`src/rtl/sim_seq_pkg.sv`:
```
// Shared types and defaults for the SPH frame sequencer.
//   seq_state_t      : frame-level FSM state encoding
//   DEF_READ_LATENCY : default buffer stream-port read latency in cycles
package sim_seq_pkg;
    typedef enum logic [2:0] {IDLE, START, COMPUTE, STREAM, DONE} seq_state_t;
    localparam int DEF_READ_LATENCY = 2;
endpackage

```
`src/rtl/sim_frame_sequencer_tick.sv`:
```
// frame_tick_gen: free-running period counter for free-run frame timing.
//   clk_i  : clock
//   rst_i  : synchronous active-high reset
//   tick_o : high for one cycle when the count reaches PERIOD-1
module frame_tick_gen #(
    parameter int PERIOD = 10_000_000
) (
    input  logic clk_i,
    input  logic rst_i,
    output logic tick_o
);
    localparam int CW = (PERIOD > 1) ? $clog2(PERIOD) : 1;
    localparam logic [CW-1:0] LAST = CW'(PERIOD - 1);

    logic [CW-1:0] cnt_q, cnt_d;

    assign tick_o = (cnt_q == LAST);
    assign cnt_d  = tick_o ? '0 : cnt_q + CW'(1);

    always_ff @(posedge clk_i) begin
        if (rst_i) cnt_q <= '0;
        else       cnt_q <= cnt_d;
    end
endmodule

```
`src/rtl/sim_frame_sequencer.sv`:
```
// sim_frame_sequencer: frame-level controller for the SPH simulator.
// Starts a frame on a free-run tick or a step button edge, kicks the
// scheduler, waits for scheduler done plus PARTICLE_COUNT update pulses,
// then streams the particle buffer out over the renderer read port.
// Ports:
//   clk_in, rst_in (sync, active high)
//   run_mode_in, step_in, clear_flags_in     : control
//   sched_done_in, update_finished_in        : completion pulses
//   sched_start_out                          : new-frame pulse to scheduler
//   stream_enable_out/addr_out/valid_out     : buffer port-C stream
//   frame_done_out, busy_out, frame_count_out: frame status
//   overrun_out, timeout_out                 : sticky error flags
//   last_frame_cycles_out                    : START->DONE cycle count
// Build option: SIM_SEQ_STATS_EN enables the frame cycle statistics;
// otherwise last_frame_cycles_out is tied to 0.
module sim_frame_sequencer
    import sim_seq_pkg::*;
#(
    parameter int PARTICLE_COUNT  = 4,
    parameter int DIMS            = 1,
    parameter int ELEMENTS        = PARTICLE_COUNT * DIMS * 2,
    parameter int ADDR_WIDTH      = $clog2(ELEMENTS),
    parameter int READ_LATENCY    = DEF_READ_LATENCY,
    parameter int FRAME_PERIOD    = 10_000_000,
    parameter int TIMEOUT_CYCLES  = 1_000_000,
    parameter int FRAME_CNT_WIDTH = 16
) (
    input  logic                       clk_in,
    input  logic                       rst_in,
    input  logic                       run_mode_in,
    input  logic                       step_in,
    input  logic                       clear_flags_in,
    input  logic                       sched_done_in,
    input  logic                       update_finished_in,
    output logic                       sched_start_out,
    output logic                       stream_enable_out,
    output logic [ADDR_WIDTH-1:0]      stream_addr_out,
    output logic                       stream_valid_out,
    output logic                       frame_done_out,
    output logic                       busy_out,
    output logic [FRAME_CNT_WIDTH-1:0] frame_count_out,
    output logic                       overrun_out,
    output logic                       timeout_out,
    output logic [31:0]                last_frame_cycles_out
);
    localparam int UPD_W = $clog2(PARTICLE_COUNT + 1);
    localparam int WD_W  = $clog2(TIMEOUT_CYCLES + 1);
    localparam int SC_W  = $clog2(ELEMENTS + READ_LATENCY + 2);
    localparam logic [UPD_W-1:0] UPD_FULL = UPD_W'(PARTICLE_COUNT);
    localparam logic [WD_W-1:0]  WD_LAST  = WD_W'(TIMEOUT_CYCLES - 1);
    localparam logic [SC_W-1:0]  SC_ELEM  = SC_W'(ELEMENTS);
    localparam logic [SC_W-1:0]  SC_LAST  = SC_W'(ELEMENTS + READ_LATENCY);

    seq_state_t                 state_q, state_d;
    logic                       step_q;
    logic [UPD_W-1:0]           upd_cnt_q, upd_cnt_d, upd_next;
    logic                       seen_done_q, seen_done_d;
    logic [WD_W-1:0]            wd_q, wd_d;
    logic [SC_W-1:0]            scnt_q, scnt_d;
    logic                       en_q, en_d;
    logic [ADDR_WIDTH-1:0]      addr_q, addr_d;
    logic [READ_LATENCY-1:0]    vld_pipe_q;
    logic [FRAME_CNT_WIDTH-1:0] fcnt_q, fcnt_d;
    logic                       ovr_q, ovr_d, tmo_q, tmo_d, tmo_set;
    logic                       tick, step_edge, trigger, done_now;

    frame_tick_gen #(.PERIOD(FRAME_PERIOD)) u_tick (
        .clk_i  (clk_in),
        .rst_i  (rst_in),
        .tick_o (tick)
    );

    assign step_edge = step_in & ~step_q;
    assign trigger   = run_mode_in ? tick : step_edge;
    // Same-cycle pulses count toward the exit condition.
    assign done_now  = seen_done_q | sched_done_in;
    assign upd_next  = (update_finished_in && upd_cnt_q != UPD_FULL)
                     ? upd_cnt_q + UPD_W'(1) : upd_cnt_q;

    always_comb begin
        state_d     = state_q;
        upd_cnt_d   = upd_cnt_q;
        seen_done_d = seen_done_q;
        wd_d        = wd_q;
        scnt_d      = scnt_q;
        en_d        = 1'b0;
        addr_d      = addr_q;
        fcnt_d      = fcnt_q;
        tmo_set     = 1'b0;
        case (state_q)
            IDLE: if (trigger) state_d = START;
            START: begin
                state_d     = COMPUTE;
                upd_cnt_d   = '0;
                seen_done_d = 1'b0;
                wd_d        = '0;
                scnt_d      = '0;
            end
            COMPUTE: begin
                seen_done_d = done_now;
                upd_cnt_d   = upd_next;
                wd_d        = wd_q + WD_W'(1);
                // Completion beats the watchdog when both land together.
                if (done_now && upd_next == UPD_FULL) begin
                    state_d = STREAM;
                end else if (wd_q == WD_LAST) begin
                    tmo_set = 1'b1;
                    state_d = IDLE;
                end
            end
            STREAM: begin
                // Port signals are registered: count k drives address k
                // on the following cycle, then READ_LATENCY drain cycles.
                scnt_d = scnt_q + SC_W'(1);
                if (scnt_q < SC_ELEM) begin
                    en_d   = 1'b1;
                    addr_d = scnt_q[ADDR_WIDTH-1:0];
                end
                if (scnt_q == SC_LAST) state_d = DONE;
            end
            DONE: begin
                state_d = IDLE;
                fcnt_d  = fcnt_q + FRAME_CNT_WIDTH'(1);
            end
            default: state_d = IDLE;
        endcase
    end

    // Set wins over clear for the sticky flags.
    assign ovr_d = (tick & run_mode_in & (state_q != IDLE)) | (ovr_q & ~clear_flags_in);
    assign tmo_d = tmo_set | (tmo_q & ~clear_flags_in);

    always_ff @(posedge clk_in) begin
        if (rst_in) begin
            state_q     <= IDLE;
            step_q      <= 1'b0;
            upd_cnt_q   <= '0;
            seen_done_q <= 1'b0;
            wd_q        <= '0;
            scnt_q      <= '0;
            en_q        <= 1'b0;
            addr_q      <= '0;
            vld_pipe_q  <= '0;
            fcnt_q      <= '0;
            ovr_q       <= 1'b0;
            tmo_q       <= 1'b0;
        end else begin
            state_q     <= state_d;
            step_q      <= step_in;
            upd_cnt_q   <= upd_cnt_d;
            seen_done_q <= seen_done_d;
            wd_q        <= wd_d;
            scnt_q      <= scnt_d;
            en_q        <= en_d;
            addr_q      <= addr_d;
            vld_pipe_q[0] <= en_q;
            for (int i = 1; i < READ_LATENCY; i++) vld_pipe_q[i] <= vld_pipe_q[i-1];
            fcnt_q      <= fcnt_d;
            ovr_q       <= ovr_d;
            tmo_q       <= tmo_d;
        end
    end

`ifdef SIM_SEQ_STATS_EN
    logic [31:0] cyc_q, last_q;
    // cyc_q reads 1 on the cycle after START, so on DONE it equals DONE-START.
    always_ff @(posedge clk_in) begin
        if (rst_in) begin
            cyc_q  <= '0;
            last_q <= '0;
        end else begin
            if (state_q == START)                     cyc_q <= 32'd1;
            else if (state_q != IDLE && cyc_q != '1)  cyc_q <= cyc_q + 32'd1;
            if (state_q == DONE)                      last_q <= cyc_q;
        end
    end
    assign last_frame_cycles_out = last_q;
`else
    assign last_frame_cycles_out = '0;
`endif

    assign sched_start_out   = (state_q == START);
    assign frame_done_out    = (state_q == DONE);
    assign busy_out          = (state_q != IDLE);
    assign stream_enable_out = en_q;
    assign stream_addr_out   = addr_q;
    assign stream_valid_out  = vld_pipe_q[READ_LATENCY-1];
    assign frame_count_out   = fcnt_q;
    assign overrun_out       = ovr_q;
    assign timeout_out       = tmo_q;
endmodule

```
`config.mk`:
```
export PLATFORM = asap7
export DESIGN_NAME = sim_frame_sequencer
export DESIGN_NICKNAME = d
export VERILOG_FILES = /design/src/rtl/sim_seq_pkg.sv /design/src/rtl/sim_frame_sequencer_tick.sv /design/src/rtl/sim_frame_sequencer.sv
export SDC_FILE = /design/constraint.sdc
export NUM_CORES = 1
export LEC_CHECK = 0
export BUFFER_PORTS_ARGS = -buffer_cell BUFx2_ASAP7_75t_R
export CAP_MARGIN = 20
export CELL_PAD_IN_SITES_DETAIL_PLACEMENT = 0
export CELL_PAD_IN_SITES_GLOBAL_PLACEMENT = 1
export CORE_MARGIN = 1
export CORE_UTILIZATION = 49
export CORNER = TC
export DETAILED_ROUTE_END_ITERATION = 8
export PLACE_DENSITY = 0.87
export RECOVER_POWER = 50
export SLEW_MARGIN = 40
export SYNTH_ARGS = -nofsm -noshare
export SYNTH_HDL_FRONTEND = slang
export SYNTH_SLANG_ARGS = --single-unit
export TNS_END_PERCENT = 10
```
`constraint.sdc`:
```
# times in ps, capacitances in fF
create_clock -name clk_in -period 970 [get_ports clk_in]
set_clock_uncertainty 20 [all_clocks]
set_input_delay 48.5 -clock clk_in [delete_from_list [all_inputs] [get_ports clk_in]]
set_output_delay 48.5 -clock clk_in [all_outputs]
set_load 10 [all_outputs]
```
==> flow_summary.ini <==
[final_layout]
fillers = 606
drive_above_1_share_pct = 24.2
antenna_cells = 0
seq_area_um2 = 23.3
final_util_pct = 54.5
design_area_um2 = 62.0
multi_input_area_um2 = 28.2
nets = 497
area_growth_pct = 8.00

[setup_path]
cp.required_ps = 902
setup.worst_path.end_class = output pin
slowest_stage = DFFHQNx1
max_stage_delay_ps = 77
worst-setup-path-type = flip-flop to output pin
cp_num_buf_inv = 3
crit_path_start_kind = flip-flop
path_common_cell = INVx1
ff2ff_path_depth = 6
path_depth = 4
worstPathArrival_ps = 344
cp_max_fo = 12
cpLargestDelayFamily = buffers and inverters
crit_path_cell_trace = INVx1, OR3x1, INVx1, BUFx2

[yosys]
yosys.area_share.simple_pct = 32.1
syn_avg_cell_area_um2 = 0.125
async_flop_share_pct = 0
synth-seq-cells = 80
yosys_most_used_dff = DFFHQNx1
synth_adder_area_share_pct = 0
synth_cells = 460
synth_compound_area_share_pct = 12.7
seq_area_frac_synth_pct = 40.6
synth_xor_area_share_pct = 4.21
syn_area_um2 = 57.4
yosys_warnings = 1
synth_comb_area_leader = simple AND/OR/NAND/NOR gates
synth.distinct_cells = 30

[route]
routed.top_layer = M5
vias = 3666
drc_errors = 0
drtIter0Drc = 76
m2_length_um = 366
routedWlPerCell_um = 1.55
dr.pass1.iters = 4
m3_length_um = 420
vias_per_cell = 6.40
wirelength_um = 889
ant_nets = 0
m4_length_um = 74

[global_routing]
grt_util_all_layers_pct = 6.93
grt_pass1_vias = 3579
grt_overflow = 0
grt_first_pass_wirelength_um = 1520
grt_start_max_net_pins = 30

[sta]
max_freq_ghz = 2.42
period_share_pct = 42.5
rsz0062_at_grt = false
setup_violations = 0
slew_viol_final = 0
layout_min_cycle_time_ps = 413
tns_ps = 0
hold_viol = 0
whs_ps = 7.38
tightest_slew_ps = 156
relSlewSlack_pct = 51.4
setup_ws_ps = 557

[placement]
routabilityCongestion = 0.525
port_buffers = 32
pre_cts_ws_ps = 580
hpwl_um = 646
placedInstanceArea_um2 = 59.8

[clock_network]
cts_made_buffers = 9
clock-sinks = 80
cts.htree.levels = 3
clkLatencyLatePin_ps = 66
cts_root_buf = BUFx4
cts_tree = built
clockBufferDepth = 2
clk_pin_slew_worst_paths_ps = 27
cts_resized = 0
post-cts-setup-buffer-count = 0

[floorplanning]
ioPinCount = 65
die_y_um = 12.8
rows = 39
design.core.area_um2 = 114
die_area_um2 = 165
start_util_pct = 50.5
chipWidth_um = 12.8

[power_and_ir_drop]
peakVddDrop_mv = 1.68
p_leak_nw = 56.1
powerDensity_mw_per_mm2 = 2990

[min_path]
hold_class = input port to flip-flop
min_path_cells = 4

[run_status]
status = completed

[run]
max-cap-violations = 0
==> placed cells by master, fill, tap and decap left out, types with 5 or more instances in the layout <==
master,instances
AND2x2,20
AND3x1,43
AND4x1,5
AO21x1,9
AOI21x1,14
BUFx2,37
BUFx4,9
DFFHQNx1,80
INVx1,51
NAND2x1,36
NOR2x1,17
OA211x2,8
OA21x2,9
OAI21x1,18
OR2x2,15
OR3x1,36
OR4x1,10
OR5x1,9
TIELOx1,32
XNOR2x2,10
==> power by group <==
group	leakage (nW)	internal [W]	switching [W]	total, W
Combinational	36.1	0.00000379	0.0000151	0.0000189
Clock	2.44	0.0000314	0.0000361	0.0000676
Sequential	17.5	0.0000980	0.000000921	0.0000990
Total	56.1	0.000133	0.0000521	0.000185
==> cell type report <==
cell class	count	share of cell area [%]
tie cells	32	2.26
clock buffers	11	2.37
multi-input cells	279	45.4
flip-flops and latches	80	37.6
repair buffers	37	4.35
well taps	78	3.67
clock inverters	5	0.705
inverters	51	3.60
==> stage by stage <==
stage          cells  total power, W
2_1_floorplan    491        0.000123
3_3_place_gp     553        0.000122
3_5_place_dp     553        0.000122
4_1_cts          573        0.000186
5_1_grt          573        0.000190
6_report         573        0.000185
==> per-layer routing <==
metal  vias to the layer above  track usage, %
M3                         145            13.0
M2                        1939            15.1
M4                          43            3.72
M6                           0               0
M7                           -               0
M5                           0            2.36
M1                        1539               -
==> cells in the mapped netlist (all sizes together) (3+ instances only) <==
library cell | number | area (um^2)
NOR2 | 17 | 1.49
OAI21 | 18 | 2.10
OR4 | 10 | 1.02
AND4 | 5 | 0.510
AOI211 | 3 | 0.525
OA21 | 9 | 0.919
INV | 51 | 2.23
AND3 | 43 | 3.76
NAND2 | 36 | 3.15
AOI21 | 14 | 1.63
OR2 | 15 | 1.31
OR5 | 9 | 1.05
XNOR2 | 11 | 1.78
OA211 | 8 | 0.933
DFFHQN | 80 | 23.3
AND2 | 21 | 1.90
AND5 | 4 | 0.467
AO21 | 9 | 0.787
XOR2 | 4 | 0.642
BUF | 49 | 3.65
NOR3 | 3 | 0.481
OR3 | 36 | 3.15
==> worst reg2reg max path, stage delays in order, from the launching register on <==
cell and delay (ps):
DFFHQNx1 71, OR5x1 60, OR3x1 63, OR4x1 64
OR5x1 61, XNOR2x1 17, AND2x4 21
==> state kept, by name (all words and copies together), names as in the netlist <==
| signal | flops |
|---|---|
| u_tick.cnt_q | 24 |
| scnt_q | 4 |
| upd_cnt_q | 3 |
| timeout_out | 1 |
| stream_enable_out | 1 |
| wd_q | 20 |
| vld_pipe_q | 2 |
| seen_done_q | 1 |
| overrun_out | 1 |
| state_q | 3 |
| stream_addr_out | 3 |
| frame_count_out | 16 |
| step_q | 1 |
==> cells by family (layout without fill, tap and decap cells) <==
group           Yosys count  after routing
compound gates           64             64
flops                    80             80
simple gates            200            200
other cells               1             32
xor+xnor                 15             15
buf+inv                 100            104
==> worst paths after layout <==
check	start	to	slack (ps)
worst max-delay path	state_q[2]$_SDFFE_PP0P_	sched_start_out	557
worst min-delay path	update_finished_in	upd_cnt_q[1]$_SDFFE_PP0P_	7
worst max register to register	u_tick.cnt_q[0]$_SDFF_PP0_	u_tick.cnt_q[23]$_SDFF_PP0_	583
worst min register to register	vld_pipe_q[0]$_SDFF_PP0_	vld_pipe_q[1]$_SDFF_PP0_	30
==> what timing repair did <==
action	CTS	global route
hold buffers	4	0
endpoints found under the setup margin	0	0
endpoints found under the hold margin	4	0
(Power assumes the default switching activity.)
